==> config.mk <==
export PLATFORM = asap7
export DESIGN_NAME = pipelined_barrel_shifter
export DESIGN_NICKNAME = d
export VERILOG_FILES = /design/src/rtl/pipelined_barrel_shifter_pkg.sv /design/src/rtl/pipelined_barrel_shifter_stage.sv /design/src/rtl/pipelined_barrel_shifter.sv
export SDC_FILE = /design/constraint.sdc
export NUM_CORES = 1
export LEC_CHECK = 0
export ABC_AREA = 1
export BUFFER_PORTS_ARGS = -buffer_cell BUFx2_ASAP7_75t_R
export CAP_MARGIN = 20
export CORE_MARGIN = 1
export CORE_UTILIZATION = 55
export CORNER = TC
export DETAILED_ROUTE_END_ITERATION = 8
export PLACE_DENSITY = 0.77
export SLEW_MARGIN = 40
export SYNTH_ARGS = -nofsm -noshare
export SYNTH_HDL_FRONTEND = slang
export SYNTH_SLANG_ARGS = --single-unit
==> constraint.sdc <==
# times in ps, capacitances in fF
create_clock -name clk -period 270 [get_ports clk]
set_input_delay 13.5 -clock clk [delete_from_list [all_inputs] [get_ports clk]]
set_output_delay 13.5 -clock clk [all_outputs]
set_load 1 [all_outputs]
==> src/rtl/pipelined_barrel_shifter_pkg.sv <==
// pipelined_barrel_shifter_pkg: mode encodings, stage control payload and mode decode helper
// Build option: PIPELINED_BARREL_SHIFTER_ROTATE_EN enables the ROL/ROR datapath.
package pipelined_barrel_shifter_pkg;

    typedef enum logic [2:0] {
        MODE_LSL  = 3'b000,
        MODE_LSR  = 3'b001,
        MODE_ASR  = 3'b010,
        MODE_ROL  = 3'b011,
        MODE_ROR  = 3'b100,
        MODE_PASS = 3'b101
    } shift_mode_t;

    // Width-independent part of the per-stage payload; data and amt travel
    // alongside it with their parametrised widths.
    typedef struct packed {
        logic        valid;
        logic        carry;
        shift_mode_t mode;
    } stage_ctrl_t;

    // Canonicalise the raw mode field once at the input so stages only see
    // the modes they implement: 101-111 collapse to PASS, and without the
    // rotate datapath ROL/ROR degrade to LSL/LSR.
    function automatic shift_mode_t effective_mode(input logic [2:0] m);
`ifdef PIPELINED_BARREL_SHIFTER_ROTATE_EN
        return (m > 3'd4) ? MODE_PASS : shift_mode_t'(m);
`else
        return (m == 3'd3) ? MODE_LSL :
               (m == 3'd4) ? MODE_LSR :
               (m > 3'd4)  ? MODE_PASS : shift_mode_t'(m);
`endif
    endfunction

endpackage

==> src/rtl/pipelined_barrel_shifter_stage.sv <==
// barrel_shift_stage: combinational shift/rotate by 2^K when its amount bit is set
// Build option: PIPELINED_BARREL_SHIFTER_ROTATE_EN adds the ROL/ROR cases.
module barrel_shift_stage
    import pipelined_barrel_shifter_pkg::*;
#(
    parameter int WIDTH = 8,
    parameter int K     = 0
) (
    input  stage_ctrl_t      ctrl_i,
    input  logic [WIDTH-1:0] data_i,
    input  logic             shift_i,
    output stage_ctrl_t      ctrl_o,
    output logic [WIDTH-1:0] data_o
);

    localparam int S = 1 << K;

    // Shift by S when selected; a pass-through stage keeps the incoming carry
    always_comb begin
        ctrl_o = ctrl_i;
        data_o = data_i;
        if (shift_i) begin
            case (ctrl_i.mode)
                MODE_LSL: begin
                    data_o       = data_i << S;
                    ctrl_o.carry = data_i[WIDTH-S];
                end
                MODE_LSR: begin
                    data_o       = data_i >> S;
                    ctrl_o.carry = data_i[S-1];
                end
                MODE_ASR: begin
                    data_o       = $signed(data_i) >>> S;
                    ctrl_o.carry = data_i[S-1];
                end
`ifdef PIPELINED_BARREL_SHIFTER_ROTATE_EN
                MODE_ROL: begin
                    data_o       = {data_i[WIDTH-S-1:0], data_i[WIDTH-1:WIDTH-S]};
                    ctrl_o.carry = 1'b0;
                end
                MODE_ROR: begin
                    data_o       = {data_i[S-1:0], data_i[WIDTH-1:S]};
                    ctrl_o.carry = 1'b0;
                end
`endif
                default: ;
            endcase
        end
    end

endmodule

==> src/rtl/pipelined_barrel_shifter.sv <==
// pipelined_barrel_shifter: log2-staged shift/rotate unit with valid/ready flow control
// Build option: PIPELINED_BARREL_SHIFTER_ROTATE_EN enables ROL/ROR; otherwise they act as LSL/LSR.
module pipelined_barrel_shifter
    import pipelined_barrel_shifter_pkg::*;
#(
    parameter int WIDTH = 8,
    parameter int SHW   = $clog2(WIDTH)
) (
    input  logic             clk,
    input  logic             rst,
    input  logic             in_valid,
    output logic             in_ready,
    input  logic [WIDTH-1:0] in_data,
    input  logic [SHW-1:0]   in_amt,
    input  logic [2:0]       in_mode,
    output logic             out_valid,
    input  logic             out_ready,
    output logic [WIDTH-1:0] out_data,
    output logic             out_carry
);

    stage_ctrl_t      ctrl_in [SHW];
    logic [WIDTH-1:0] data_in [SHW];
    logic [SHW-1:0]   shift_in;
    stage_ctrl_t      ctrl_d  [SHW];
    logic [WIDTH-1:0] data_d  [SHW];
    logic [SHW-1:0]   amt_d   [SHW];
    stage_ctrl_t      ctrl_q  [SHW];
    logic [WIDTH-1:0] data_q  [SHW];
    logic [SHW-1:0]   amt_q   [SHW];
    stage_ctrl_t      head;
    logic             adv;

    // The whole pipeline moves as one: it advances unless the tail is stuck
    assign adv       = !ctrl_q[SHW-1].valid || out_ready;
    assign in_ready  = adv;
    assign head      = '{valid: in_valid && adv, carry: 1'b0, mode: effective_mode(in_mode)};
    assign out_valid = ctrl_q[SHW-1].valid;
    assign out_data  = data_q[SHW-1];
    assign out_carry = ctrl_q[SHW-1].carry;

    for (genvar k = 0; k < SHW; k++) begin : g_stage
        if (k == 0) begin : g_head
            assign ctrl_in[k]  = head;
            assign data_in[k]  = in_data;
            assign shift_in[k] = in_amt[0];
            assign amt_d[k]    = in_amt;
        end else begin : g_tail
            assign ctrl_in[k]  = ctrl_q[k-1];
            assign data_in[k]  = data_q[k-1];
            assign shift_in[k] = amt_q[k-1][k];
            assign amt_d[k]    = amt_q[k-1];
        end
        barrel_shift_stage #(
            .WIDTH (WIDTH),
            .K     (k)
        ) u_stage (
            .ctrl_i  (ctrl_in[k]),
            .data_i  (data_in[k]),
            .shift_i (shift_in[k]),
            .ctrl_o  (ctrl_d[k]),
            .data_o  (data_d[k])
        );
    end

    // Stage registers: reset flushes everything, otherwise load together on advance
    always_ff @(posedge clk) begin
        if (rst) begin
            for (int i = 0; i < SHW; i++) begin
                ctrl_q[i] <= '0;
                data_q[i] <= '0;
                amt_q[i]  <= '0;
            end
        end else if (adv) begin
            ctrl_q <= ctrl_d;
            data_q <= data_d;
            amt_q  <= amt_d;
        end
    end

endmodule
==> asap7_excerpts/config.mk <==
# Some lines of asap7/config.mk
# The design's config.mk overrides what is set with ?=.
export DONT_USE_CELLS          = *x1p*_ASAP7* *xp*_ASAP7*
export DONT_USE_CELLS          += SDF* ICG*
export MIN_ROUTING_LAYER       ?= M2
export MIN_CLK_ROUTING_LAYER   ?= M4
export MAX_ROUTING_LAYER       ?= M7
==> asap7_excerpts/tech.lef <==
# Some lines of asap7/lef/asap7_tech_1x_201209.lef
LAYER M2
  TYPE ROUTING ;
  DIRECTION HORIZONTAL ;
  WIDTH 0.018 ;
  PITCH 0.045 0.036 ;
END M2
LAYER M3
  TYPE ROUTING ;
  DIRECTION VERTICAL ;
  PITCH 0.036 ;
  WIDTH 0.018 ;
END M3
LAYER M4
  TYPE ROUTING ;
  DIRECTION HORIZONTAL ;
  PITCH 0.048 ;
  WIDTH 0.024 ;
END M4
LAYER M5
  TYPE ROUTING ;
  DIRECTION VERTICAL ;
  PITCH 0.048 ;
  WIDTH 0.024 ;
END M5
LAYER M6
  TYPE ROUTING ;
  DIRECTION HORIZONTAL ;
  PITCH 0.064 ;
  WIDTH 0.032 ;
END M6
LAYER M7
  TYPE ROUTING ;
  DIRECTION VERTICAL ;
  PITCH 0.064 ;
  WIDTH 0.032 ;
  TYPE ROUTING ;
  DIRECTION VERTICAL ;
END M7
# Some lines of asap7/lef/asap7sc7p5t_28_R_1x_220121a.lef
SITE asap7sc7p5t
  CLASS CORE ;
  SIZE 0.054 BY 0.270 ;
END asap7sc7p5t
==> asap7_excerpts/setRC.tcl <==
# Some lines of asap7/setRC.tcl
# kohm/um and fF/um, for estimates until the routed wires are extracted.
set_layer_rc -layer M2 -resistance 4.62311E-02 -capacitance 1.84542E-01
set_layer_rc -layer M3 -resistance 3.63251E-02 -capacitance 1.53955E-01
set_layer_rc -layer M4 -resistance 2.03083E-02 -capacitance 1.89434E-01
set_layer_rc -layer M5 -resistance 1.93005E-02 -capacitance 1.71593E-01
set_layer_rc -layer M6 -resistance 1.18619E-02 -capacitance 1.76146E-01
set_layer_rc -layer M7 -resistance 1.25311E-02 -capacitance 1.47030E-01
set_wire_rc -signal -resistance 3.23151E-02 -capacitance 1.73323E-01
set_wire_rc -clock -resistance 5.13971E-02 -capacitance 1.44549E-01
==> asap7_excerpts/cells.lib <==
/* Excerpt of the cell library that the flow read, with its values unchanged. Cells: for some kinds
   of gate, the type with the most instances after synthesis of the first run. It also covers part
   of the worst setup path after synthesis of the first run. Some of that path's arcs have their
   delay table, with only the index points near the path's slews and loads. Of an arc's conditions,
   only those that set its delay on the path are kept. The other tables are samples, cut to their
   first index points. Units and nominal conditions, the same in each file, are given once.
   Everything else is left out. */
/* asap7/lib/NLDM/asap7sc7p5t_AO_RVT_TT_nldm_211120.lib.gz */
library (asap7sc7p5t_AO_RVT_TT_nldm_211120) {
  delay_model : table_lookup;
  capacitive_load_unit (1,ff);
  leakage_power_unit : "1pW";
  time_unit : "1ps";
  voltage_unit : "1V";
  nom_temperature : 25;
  nom_voltage : 0.7;
  operating_conditions (PVT_0P7V_25C) {
    process : 1;
    temperature : 25;
    voltage : 0.7;
  }
  lu_table_template (delay_template_7x7_x1) {
    variable_1 : input_net_transition;
    variable_2 : total_output_net_capacitance;
  }
  power_lut_template (power_template_7x7_x1) {
    variable_1 : input_transition_time;
    variable_2 : total_output_net_capacitance;
  }
  cell (AOI21x1_ASAP7_75t_R) {
    area : 0.11664;
    leakage_power () {
      value : 126.959;
    }
    pin (Y) {
      direction : output;
      function : "(!A1 * !B) + (!A2 * !B)";
      max_capacitance : 23.04;
      timing () {
        related_pin : "A2";
        timing_sense : negative_unate;
        timing_type : combinational;
        cell_rise (delay_template_7x7_x1) {
          index_1 ("10, 20");
          index_2 ("0.36, 0.72, 1.44");
          values ( \
            "10.205, 11.6247, 14.4887", \
            "12.4691, 14.1163, 17.1697" \
          );
        }
      }
      timing () {
        related_pin : "B";
        timing_sense : negative_unate;
        timing_type : combinational;
        when : "(A1 * !A2)";
        cell_rise (delay_template_7x7_x1) {
          index_1 ("5, 10, 20");
          index_2 ("5.76, 11.52");
          values ( \
            "30.0584, 52.3643", \
            "31.6265, 53.9589", \
            "34.8207, 57.2122" \
          );
        }
      }
      internal_power () {
        related_pin : "B";
        when : "(!A1 * !A2)";
        rise_power (power_template_7x7_x1) {
          index_1 ("5, 10, 20");
          index_2 ("0.36, 0.72");
          values ( \
            "0.253657, 0.257604", \
            "0.247912, 0.252821", \
            "0.24765, 0.247589" \
          );
        }
      }
    }
    pin (A1) {
      direction : input;
      capacitance : 1.11252;
    }
    pin (A2) {
      direction : input;
      capacitance : 0.963289;
    }
    pin (B) {
      direction : input;
      capacitance : 1.13437;
    }
  }
}
/* asap7/lib/NLDM/asap7sc7p5t_INVBUF_RVT_TT_nldm_220122.lib.gz */
library (asap7sc7p5t_INVBUF_RVT_TT_nldm_211120) {
  lu_table_template (delay_template_7x7_x1) {
    variable_1 : input_net_transition;
    variable_2 : total_output_net_capacitance;
  }
  cell (INVx1_ASAP7_75t_R) {
    area : 0.04374;
    leakage_power () {
      value : 51.1588;
    }
    pin (Y) {
      direction : output;
      function : "!A";
      max_capacitance : 46.08;
    }
    pin (A) {
      direction : input;
      capacitance : 0.619928;
    }
  }
  cell (INVx4_ASAP7_75t_R) {
    area : 0.08748;
    pin (Y) {
      direction : output;
      function : "!A";
      max_capacitance : 184.32;
      timing () {
        related_pin : "A";
        timing_sense : negative_unate;
        timing_type : combinational;
        cell_fall (delay_template_7x7_x1) {
          index_1 ("40, 80, 160");
          index_2 ("2.88, 5.76, 11.52");
          values ( \
            "12.6876, 17.405, 24.3913", \
            "16.5167, 23.0462, 32.7445", \
            "21.3209, 30.2569, 43.6063" \
          );
        }
      }
    }
    pin (A) {
      direction : input;
      capacitance : 2.33645;
    }
  }
}
/* asap7/lib/NLDM/asap7sc7p5t_OA_RVT_TT_nldm_211120.lib.gz */
library (asap7sc7p5t_OA_RVT_TT_nldm_211120) {
  cell (OA21x2_ASAP7_75t_R) {
    area : 0.10206;
    leakage_power () {
      value : 177.822;
    }
    pin (Y) {
      direction : output;
      function : "(A1 * B) + (A2 * B)";
      max_capacitance : 92.16;
    }
    pin (A1) {
      direction : input;
      capacitance : 0.554684;
    }
    pin (A2) {
      direction : input;
      capacitance : 0.584891;
    }
    pin (B) {
      direction : input;
      capacitance : 0.572654;
    }
  }
}
/* asap7/lib/NLDM/asap7sc7p5t_SEQ_RVT_TT_nldm_220123.lib */
library (asap7sc7p5t_SEQ_RVT_TT_nldm_220123) {
  lu_table_template (delay_template_7x7) {
    variable_1 : input_net_transition;
    variable_2 : total_output_net_capacitance;
  }
  power_lut_template (passive_power_template_7x1) {
    variable_1 : input_transition_time;
  }
  cell (DFFHQNx1_ASAP7_75t_R) {
    area : 0.2916;
    leakage_power () {
      value : 229.737;
    }
    pin (QN) {
      direction : output;
      function : "IQN";
      max_capacitance : 46.08;
      timing () {
        related_pin : "CLK";
        timing_sense : non_unate;
        timing_type : rising_edge;
        cell_rise (delay_template_7x7) {
          index_1 ("5, 10");
          index_2 ("1.44, 2.88, 5.76, 11.52");
          values ( \
            "51.7585, 59.6949, 73.0025, 96.6372", \
            "53.4897, 61.4278, 74.7336, 98.3684" \
          );
        }
      }
    }
    pin (CLK) {
      direction : input;
      capacitance : 0.474736;
      internal_power () {
        when : "(!D * !QN)";
        fall_power (passive_power_template_7x1) {
          index_1 ("5, 10, 20");
          values ( \
            "0.573837, 0.570405, 0.564506" \
          );
        }
      }
    }
    pin (D) {
      direction : input;
      capacitance : 0.558822;
    }
    ff (IQN,IQNN) {
      clocked_on : "CLK";
      next_state : "!D";
    }
  }
}
/* asap7/lib/NLDM/asap7sc7p5t_SIMPLE_RVT_TT_nldm_211120.lib.gz */
library (asap7sc7p5t_SIMPLE_RVT_TT_nldm_211120) {
  lu_table_template (delay_template_7x7_x1) {
    variable_1 : input_net_transition;
    variable_2 : total_output_net_capacitance;
  }
  cell (NAND2x2_ASAP7_75t_R) {
    area : 0.1458;
    pin (Y) {
      direction : output;
      function : "(!A) + (!B)";
      max_capacitance : 92.16;
      timing () {
        related_pin : "A";
        timing_sense : negative_unate;
        timing_type : combinational;
        cell_fall (delay_template_7x7_x1) {
          index_1 ("40, 80");
          index_2 ("1.44, 2.88");
          values ( \
            "13.0704, 16.1821", \
            "16.0607, 20.2998" \
          );
        }
      }
    }
    pin (A) {
      direction : input;
      capacitance : 1.92205;
    }
    pin (B) {
      direction : input;
      capacitance : 2.03952;
    }
  }
  cell (OR3x1_ASAP7_75t_R) {
    area : 0.08748;
    pin (Y) {
      direction : output;
      function : "(A) + (B) + (C)";
      max_capacitance : 46.08;
      timing () {
        related_pin : "A";
        timing_sense : positive_unate;
        timing_type : combinational;
        cell_fall (delay_template_7x7_x1) {
          index_1 ("20, 40");
          index_2 ("0.72, 1.44");
          values ( \
            "29.6559, 33.2429", \
            "35.1281, 38.7962" \
          );
        }
      }
    }
    pin (A) {
      direction : input;
      capacitance : 0.591509;
    }
    pin (B) {
      direction : input;
      capacitance : 0.553062;
    }
    pin (C) {
      direction : input;
      capacitance : 0.553348;
    }
  }
}
=== Cells and area after synthesis of the first run, for the excerpt's cell types ===
{| class="wikitable"
|+ Instances and area
! cell !! number !! area (µm²)
|-
| AOI21x1 || 48 || 5.599
|-
| DFFHQNx1 || 39 || 11.372
|-
| INVx1 || 38 || 1.662
|-
| OA21x2 || 21 || 2.143
|-
| OR3x1 || 5 || 0.437
|-
| NAND2x2 || 4 || 0.583
|-
| INVx4 || 1 || 0.087
|-
| types not in the excerpt (16) || 127 || 12.087
|-
| all cells || 283 || 33.971
|}

=== Worst setup path after synthesis of the first run, arc by arc ===
Ideal clock, no wire load.

* Path type: reg-to-reg
* Launch clock arrival: 0.0 ps

{| class="wikitable"
|+ Arcs
! cell !! arc !! edges !! slew at the input (ps) !! fanout !! output load (fF) !! arc delay (ps)
|-
| DFFHQNx1 || CLK to QN || rise to rise || 0.0 || 7 || 5.32 || 69.2
|-
| NAND2x2 || A to Y || rise to fall || 57.2 || 2 || 2.37 || 16.7
|-
| AOI21x1 || B to Y || fall to rise || 17.2 || 8 || 8.02 || 42.7
|-
| INVx4 || A to Y || rise to fall || 74.9 || 8 || 6.32 || 23.2
|-
| OR3x1 || A to Y || fall to fall || 26.5 || 1 || 0.96 || 32.7
|-
| AOI21x1 || A2 to Y || fall to rise || 14.1 || 1 || 0.56 || 12.0
|}

* Data arrival time: 196.5 ps
* Required time: 249.4 ps
* Slack: 52.9 ps

==> results of run 1 <==
## how the worst max path moves through the flow
| stage | to | slack [ps] |
|---|---|---|
| 2_1_floorplan | out_data[0]$_SDFFE_PP0P_ | 53 |
| 3_3_place_gp | out_data[4]$_SDFFE_PP0P_ | 44 |
| 3_5_place_dp | out_data[5]$_SDFFE_PP0P_ | 37 |
| 4_1_cts | out_data[5]$_SDFFE_PP0P_ | 35 |
| 5_1_grt | out_data[5]$_SDFFE_PP0P_ | 23 |
| 6_report | out_data[5]$_SDFFE_PP0P_ | 33 |
## critical path, stage by stage, from the launching register on
cell and delay [ps]:
DFFHQNx1 84, NAND2x2 18, AOI21x1 46, INVx4 25, NAND2x1 20, OAI21x1 15, AOI21x1 14
## metal layers
metal | vias up | track usage, % | wire, microns
M1 | 1029 | - | -
M2 | 1274 | 16.2 | 222
M3 | 85 | 17.5 | 319
M4 | 17 | 2.37 | 33
M5 | 0 | 2.60 | 15
M6 | 0 | 0 | 0
M7 | - | 0 | 0
## cells by family after synthesis
logic type / after synthesis / synth area share [%]
buf+inv: 55 / 8.54
flops: 39 / 33.5
simple gates: 72 / 21.0
compound gates: 117 / 37.0
## layout make-up
cell class	instances	area share, %
flip-flops and latches	39	28.8
well taps	56	4.14
inverters	44	5.18
clock buffers	8	1.81
repair buffers	52	10.1
multi-input cells	189	50.0
## synth_stat cells
library cell	instances
AOI21x1	48
BUFx2	9
NAND2x2	4
DFFHQNx1	39
AO21x1	29
OA211x2	1
BUFx3	1
AOI22x1	2
OA21x2	21
AND2x2	13
INVx2	5
NOR2x1	10
NOR2x2	3
BUFx4f	1
OAI21x1	16
OR3x1	5
INVx4	1
AND3x1	9
NAND2x1	21
INVx1	38
NAND3x1	2
NOR3x1	4
OR2x2	1
## power by group through the flow
stage,Sequential (uW),Combinational (uW),Clock (uW)
floorplan,203,79.5,0
global placement,204,94.0,0
detailed placement,204,94.8,0
CTS,197,100,96.7
global route,198,105,103
finish,197,100,96.8
## stage by stage
step | hold slack (ps) | utilization, % | instances | cell area [sq um] | power, uW
2_1_floorplan | 21.6 | - | 283 | 34.0 | 282
3_3_place_gp | 42.0 | 62.9 | 360 | 37.3 | 298
3_5_place_dp | 43.5 | 62.9 | 360 | 37.3 | 299
4_1_cts | 0.132 | 66.5 | 387 | 39.4 | 394
5_1_grt | 0.253 | 66.6 | 388 | 39.4 | 406
6_report | 2.83 | 66.6 | 388 | 39.4 | 394
## flip-flops by register name, summed over array words and instances, names as in the netlist
| signal | cells |
|---|---|
| out_valid | 1 |
| amt_d | 3 |
| out_carry | 1 |
| data_in | 16 |
| ctrl_in | 10 |
| out_data | 8 |
==> results.tsv, run 1 <==
stage	metric	value	unit
timing	slew_violations	0	
yosys	synth_area_leaders	DFFHQNx1 (33%), AOI21x1 (16%), AO21x1 (7.5%), OA21x2 (6.3%), OAI21x1 (5.5%)	
die	io-pin-count	29	
finish	mostFrequentLayoutCells	BUFx2 (55), AOI21x1 (48), DFFHQNx1 (39)	
yosys	synth-seq-cells	39	
critical_path	path_max_fanout	8	
finish	fill_cells	334	
drt	routed_wl	590	microns
power_and_ir_drop	internal_power	271	uW
critical_path	start_kind	register	
power_and_ir_drop	p_per_area	9990	nW/um^2
critical_path	path_class	reg2reg	
yosys	synth_top_area_share	33.5	%
clock_tree	clk_path_buf_depth	2	
clock_tree	cts_made_buffers	5	
drt	vias	2405	
global_route	grt_first_pass_wirelength	1030	microns
clock_tree	cts_tree	built	
power_and_ir_drop	pwr-share-clk	24.6	%
drt	drtAntennaViolNets	0	
finish	final_common_cell	BUFx2	
finish	seqCellArea	11.4	sq um
global_route	grt_pass1_vias	2326	
global_route	grt_max_degree	45	
clock_tree	path_clk_slew	35	ps
yosys	syn_area	34.0	sq um
timing	timing.setup.tns	0	ps
critical_path	critPathLaunch	ctrl_in[2]$_SDFFE_PP0P_	
clock_tree	postCtsHoldBufs	19	
critical_path	worstPathArrival	277	ps
yosys	yosysTopAreaCell	DFFHQNx1	
global_route	overflow	0	
yosys	ys_seq_area_share	33.5	%
power_and_ir_drop	ir_drop	2.93	mV
outcome	run_status	finished, final reports clean	
timing	hold_violations	0	
clock_tree	cts-htree-levels	2	
timing	rsz0062_at_grt	false	
placement	port_buffers	28	
clock_tree	cts_setup_buffers	0	
yosys	postSynthCellCount	283	
timing	fmax	4220	MHz
yosys	synth_nets	301	
timing	timing.slew.headroom	69.3	%
placement	post-place-ws	36.8	ps
critical_path	crit_required	310	ps
worst_hold_path	min_to	ctrl_in[8]$_SDFFE_PP0P_	
finish	multiInputGateArea	19.7	sq um
critical_path	ff2ff_path_depth	6	
yosys	yosys_warnings	1	
finish	fin_nets	349	
drt	routed_via_density	6.20	
finish	antenna_cells	0	
power_and_ir_drop	combPwrFrac	25.4	%
timing	tightest_slew	98.3	ps
timing	period_minus_slack	237	ps
drt	dr.pass1.iters	4	
die	core	59.2	sq um
clock_tree	clock-sinks	39	
worst_hold_path	min_delay_path_depth	4	
critical_path	r2r-start	ctrl_in[2]$_SDFFE_PP0P_	
job	drv_cap	0	
drt	drt_iter0_markers	44	
die	dieArea	97.2	sq um
critical_path	r2r_end	out_data[5]$_SDFFE_PP0P_	
critical_path	cp-end-kind	register	
clock_tree	cts_resized	0	
die	start_util	57.4	%
die	die_y	9.86	microns
timing	final-setup-viol-count	0	
worst_hold_path	hold_class	in2reg	
clock_tree	clkLatencyLatePin	54	ps
placement	dpl.hpwl	455	microns
power_and_ir_drop	power_frac_seq	50.0	%
clock_tree	cts_root_buf	BUFx2	
global_route	grt_util_all_layers	8.04	%
die	rows	28	
power_and_ir_drop	power.leakage	0.0326	uW
drt	wl_per_cell	1.52	microns
power_and_ir_drop	sw_frac_of_total	31.2	%
finish	synthToLayoutAreaGrowth	16.1	%
yosys	yosys.cell_types.count	23	
drt	drc	0	
power_and_ir_drop	switchingPower	123	uW
timing	finalCritPeriodShare	87.8	%
worst_hold_path	hp-start	in_data[0]	
die	die_width	9.86	microns
yosys	avgSynthCellArea	0.120	sq um
placement	place.gp.congestion	0.539	
timing	fin_ws	32.9	ps
finish	drive_gt1_share	32.8	%
critical_path	ff2ff_setup_slack	33	ps
timing	fin_skew	4.90	ps
(Power assumes the default switching activity.)
==> inputs of run 2 (changes only) <==
CORE_MARGIN = 2.5   (was 1)
==> results.tsv, run 2 (synthesized netlist as in run 1, its figures left out) <==
stage	metric	value	unit	change
outcome	run_status	finished, final reports clean		
drt	drt_iter0_markers	78		+77%
placement	postPlaceCellArea	37.2	sq um	-0.16%
placement	dpl.hpwl	487	microns	+7.1%
timing	fmax	3890	MHz	-7.7%
global_route	grt_util_all_layers	4.67	%	-3.4 points
timing	hold_violations	0		unchanged
drt	dr.pass1.iters	3		-1
timing	slew_violations	0		unchanged
critical_path	ff2ff_setup_slack	33	ps	about the same
timing	final-setup-viol-count	0		unchanged
clock_tree	clkLatencyLatePin	53	ps	about the same
die	dieArea	165	sq um	+70%
drt	routed_wl	621	microns	+5.3%
critical_path	worstPathArrival	243	ps	-34 ps
die	rows	28		unchanged
finish	final_util	67.3	%	+0.69 points
die	die_y	12.9	microns	+30%
clock_tree	cts_tree	built		
die	start_util	57.8	%	+0.40 points
critical_path	path_buf_inv	3		+2
timing	tightest_slew	122	ps	+23.3 ps
global_route	overflow	0		unchanged
drt	vias	2384		-0.87%
clock_tree	cts_resized	0		unchanged
finish	largest_reg_flops	16		unchanged
die	die_width	12.9	microns	+30%
critical_path	cp-end-kind	output pin		
global_route	grt_pass1_vias	2217		-4.7%
timing	fin_skew	4.55	ps	-0.345 ps
clock_tree	path_clk_slew	36	ps	about the same
placement	port_buffers	28		unchanged
finish	design_area	39.6	sq um	+0.33%
critical_path	ff2ff_path_depth	5		-1
clock_tree	cts_root_buf	BUFx2		
clock_tree	clock-sinks	39		unchanged
finish	mostFrequentLayoutCells	BUFx2 (55), AOI21x1 (48), DFFHQNx1 (39)		
critical_path	critPathLaunch	out_valid$_SDFFE_PP0P_		
clock_tree	cts_made_buffers	5		unchanged
clock_tree	postCtsHoldBufs	19		unchanged
finish	drive_gt1_share	33.2	%	+0.40 points
power_and_ir_drop	ir_drop	2.37	mV	-19%
timing	timing.slew.headroom	62.0	%	-7.3 points
critical_path	cpMaxStageDelayCell	DFFHQNx1		
placement	place.gp.congestion	0.566		+5.1%
drt	drtAntennaViolNets	0		unchanged
critical_path	r2r-start	out_valid$_SDFFE_PP0P_		
die	core	58.8	sq um	-0.69%
drt	drc	0		unchanged
critical_path	crit_required	257	ps	-54 ps
finish	synthToLayoutAreaGrowth	16.4	%	
global_route	grt_first_pass_wirelength	1030	microns	+0.19%
critical_path	start_kind	register		
clock_tree	cts-htree-levels	2		unchanged
power_and_ir_drop	power.leakage	0.0327	uW	about the same
critical_path	max_stage_delay	67	ps	-16 ps
worst_hold_path	min_to	data_in[15]$_SDFFE_PP0P_		
timing	timing.setup.tns	0	ps	unchanged
timing	rsz0062_at_grt	false		
critical_path	path_class	reg2out		
timing	period_minus_slack	257	ps	+19.9 ps
critical_path	cp_top_family	buffers and inverters		
critical_path	crit_chain	NOR2x2 -> INVx2 -> BUFx6f -> BUFx2		
worst_hold_path	min_delay_path_depth	5		+1
critical_path	r2r_end	data_in[9]$_SDFFE_PP0P_		
power_and_ir_drop	p_per_area	10000	nW/um^2	+0.44%
finish	final_common_cell	BUFx2		
clock_tree	clk_path_buf_depth	2		unchanged
finish	fin_nets	351		+0.57%
clock_tree	cts_setup_buffers	0		unchanged
critical_path	path_max_fanout	17		+9
worst_hold_path	hp-start	in_data[7]		
drt	wl_per_cell	1.59	microns	+4.7%
job	drv_cap	0		unchanged
timing	finalCritPeriodShare	95.2	%	+7.4 points
worst_hold_path	hold_class	in2reg		
drt	routed_via_density	6.11		-1.4%
global_route	grt_max_degree	45		unchanged
finish	antenna_cells	0		unchanged
die	io-pin-count	29		unchanged
run 2: routing by layer:
layer | wire, microns | track usage (%) | up-vias | part of all wire [%]
M7 | 0 | 0 | - | 0
M5 | 20 | 1.64 | 0 | 3.2
M3 | 319 | 9.66 | 90 | 51
M6 | 0 | 0 | 0 | 0
M1 | - | - | 1033 | -
M2 | 238 | 9.73 | 1244 | 38
M4 | 43 | 1.49 | 17 | 6.9
run 2: power breakdown:
part | internal (uW) | switching (uW)
Clock | 42.6 | 57.1
Sequential | 186 | 10.7
Combinational | 43.8 | 56.7
run 2: stage by stage:
stage | instances | power, uW | hold slack (ps) | worst slack [ps]
2_1_floorplan | 283 | 282 | 21.6 | 52.9
3_3_place_gp | 360 | 299 | 42.8 | 43.9
3_5_place_dp | 360 | 299 | 43.2 | 38.6
4_1_cts | 387 | 398 | 0.266 | 11.9
5_1_grt | 390 | 409 | 3.74 | 2.85
6_report | 390 | 397 | 5.81 | 13.0
run 2: worst register-to-register path, delay by kind of cell, from the launching register on:
kind	cells	stage delay [ps]
compound gates	2	69
simple gates	1	18
flops	1	67
buf+inv	2	72
run 2: cell type report:
class                      instances  area (sq um)
fill                             323          19.2
tap                               56          1.63
clock inverter                     1        0.0729
inverter                          44          2.04
timing repair buffer              54          4.05
clock buffer                       7         0.685
multi-input combinational        189          19.7
sequential                        39          11.4
run 2: worst max-delay path by stage:
stage / endpoint / slack [ps] / cells after the start
after floorplan: out_data[0]$_SDFFE_PP0P_ / 53 / 5
after global placement: out_data[4]$_SDFFE_PP0P_ / 44 / 6
after detailed placement: out_data[7]$_SDFFE_PP0P_ / 39 / 6
after CTS: in_ready / 12 / 4
after global routing: in_ready / 3 / 4
final: in_ready / 13 / 4
==> inputs of run 3 (changes only) <==
PLACE_DENSITY = 0.76   (was 0.77)
SYNTH_HIERARCHICAL = 1   (was not set)
SYNTH_MINIMUM_KEEP_SIZE = 0   (was not set)
==> results.tsv, run 3 <==
stage	metric	value	unit	change
outcome	run_status	finished, final reports clean		
finish	final_util	61.5	%	-5.8 points
clock_tree	cts_root_buf	BUFx2		
power_and_ir_drop	ir_drop	2.12	mV	-11%
timing	timing.slew.headroom	56.6	%	-5.4 points
job	drv_cap	0		unchanged
clock_tree	clkLatencyLatePin	53	ps	about the same
placement	dpl.hpwl	541	microns	+11%
placement	port_buffers	28		unchanged
timing	fin_skew	4.84	ps	+0.291 ps
power_and_ir_drop	power.leakage	0.0398	uW	+22%
global_route	grt_max_degree	40		-11%
global_route	grt_first_pass_wirelength	1240	microns	+21%
die	start_util	56.7	%	-1.1 points
critical_path	r2r_end	out_data[7]$_SDFFE_PP0P_		
timing	timing.setup.tns	0	ps	unchanged
clock_tree	cts_made_buffers	5		unchanged
yosys	syn_area	45.8	sq um	+35%
finish	largest_reg_flops	16		unchanged
finish	fin_nets	457		+30%
global_route	grt_pass1_vias	2923		+32%
drt	drt_iter0_markers	47		-40%
timing	hold_slack	2.93	ps	-2.88 ps
critical_path	critPathCapture	out_valid		
finish	antenna_cells	0		unchanged
power_and_ir_drop	p_per_area	8030	nW/um^2	-20%
critical_path	cp-end-kind	output pin		
finish	drive_gt1_share	23.6	%	-9.6 points
timing	final-setup-viol-count	0		unchanged
timing	period_minus_slack	254	ps	-2.63 ps
drt	dr.pass1.iters	2		-1
placement	place.gp.congestion	0.500		-12%
finish	mostFrequentLayoutCells	INVx1 (81), OAI21x1 (62), NAND2x1 (62)		
critical_path	ff2ff_setup_slack	29	ps	-4 ps
critical_path	path_max_fanout	39		+22
drt	routed_wl	693	microns	+12%
placement	post-place-ws	20.1	ps	-18.5 ps
clock_tree	clock-sinks	39		unchanged
timing	rsz0062_at_grt	false		
yosys	synth_nets	425		+41%
critical_path	path_class	reg2out		
timing	tightest_slew	139	ps	+17.4 ps
clock_tree	clk_path_buf_depth	2		unchanged
power_and_ir_drop	power	399	uW	+0.43%
timing	fmax	3930	MHz	+1.0%
die	die_y	14.1	microns	+9.9%
drt	vias	2941		+23%
critical_path	start_kind	register		
worst_hold_path	hold_class	in2reg		
die	dieArea	200	sq um	+21%
finish	synthToLayoutAreaGrowth	8.36	%	
yosys	postSynthCellCount	407		+44%
die	die_width	14.1	microns	+9.9%
critical_path	r2r-start	ctrl_in[2]$_SDFFE_PP0P_		
drt	wl_per_cell	1.37	microns	-14%
drt	drc	0		unchanged
timing	slew_violations	0		unchanged
global_route	grt_util_all_layers	4.58	%	-0.090 points
finish	multiInputGateArea	27.4	sq um	+39%
critical_path	ff2ff_path_depth	8		+3
finish	final_common_cell	INVx1		
finish	seqCellArea	11.4	sq um	+0.13%
critical_path	worstPathArrival	241	ps	-3 ps
clock_tree	cts_tree	built		
yosys	avgSynthCellArea	0.113	sq um	-6.2%
die	io-pin-count	29		unchanged
clock_tree	cts_setup_buffers	0		unchanged
global_route	overflow	0		unchanged
drt	routed_via_density	5.81		-4.9%
yosys	yosys_warnings	35		+34
critical_path	crit_required	257	ps	about the same
critical_path	critPathLaunch	out_valid$_SDFFE_PP0P_		
timing	finalCritPeriodShare	94.2	%	-0.97 points
die	core	80.8	sq um	+37%
clock_tree	cts-htree-levels	2		unchanged
timing	fin_ws	15.7	ps	+2.63 ps
drt	drtAntennaViolNets	0		unchanged
timing	hold_violations	0		unchanged
die	rows	33		+18%
finish	fill_cells	459		+42%
clock_tree	path_clk_slew	35	ps	about the same
==> run 3: changes by cell type in the layout (fill, tap and decap cells not counted), moves of 4 or more <==
cell,delta
AND3x1,-7
INVx1,+43
AO21x1,-26
NOR2x1,+11
NAND2x2,+5
OR3x1,-4
NAND3x1,+10
OAI21x1,+46
OA21x2,-19
NAND2x1,+41
==> run 3: timing repair <==
action	in CTS	in global routing
hold buffers	17	1
hold endpoints to repair	14	1
resized for setup	1	1
setup endpoints to repair	1	1
==> run 3: final cells by class <==
cell class                 instances  share of cell area [%]
multi-input combinational        250                    55.2
clock buffer                       8                    1.44
tie                                1                  0.0881
tap                               66                    3.87
sequential                        39                    22.9
inverter                          87                    7.90
timing repair buffer              55                    8.63
==> run 3: power by group <==
group          total (uW)  switching (uW)  internal, uW  leakage, uW
combinational         117            76.4          41.0       0.0303
sequential            184            2.68           181      0.00879
clock                97.3            55.8          41.5     0.000784
==> run 3: critical path: stages (launching register included) <==
cell and delay, ps:
DFFHQNx2 69, BUFx4f 66, INVx1 18, BUFx2 24
==> run 3: metal layers <==
layer,track usage [%],routed length [microns],vias up
M3,9.83,363,89
M7,0,0,-
M6,0,0,0
M5,1.31,20,0
M2,9.19,249,1532
M1,-,-,1304
M4,1.75,60,16
==> run 3: worst min path at each step <==
stage / endpoint / slack, ps / cells past startpoint / startpoint
floorplan: amt_d[5]$_SDFFE_PP0P_ / 16 / 2 / in_amt[2]
global placement: amt_d[5]$_SDFFE_PP0P_ / 35 / 3 / in_amt[2]
detailed placement: amt_d[5]$_SDFFE_PP0P_ / 36 / 3 / in_amt[2]
CTS: ctrl_in[7]$_SDFFE_PP0P_ / 0.4 / 4 / in_mode[0]
global route: data_in[12]$_SDFFE_PP0P_ / 0.9 / 5 / in_data[4]
finish: data_in[12]$_SDFFE_PP0P_ / 3 / 5 / in_data[4]
==> run 3: per-stage QoR <==
stage / instance area [sq um] / cells
finish: 49.7 / 506
global route: 49.7 / 506
CTS: 49.6 / 505
detailed placement: 47.6 / 480
global placement: 47.6 / 480
floorplan: 45.8 / 407
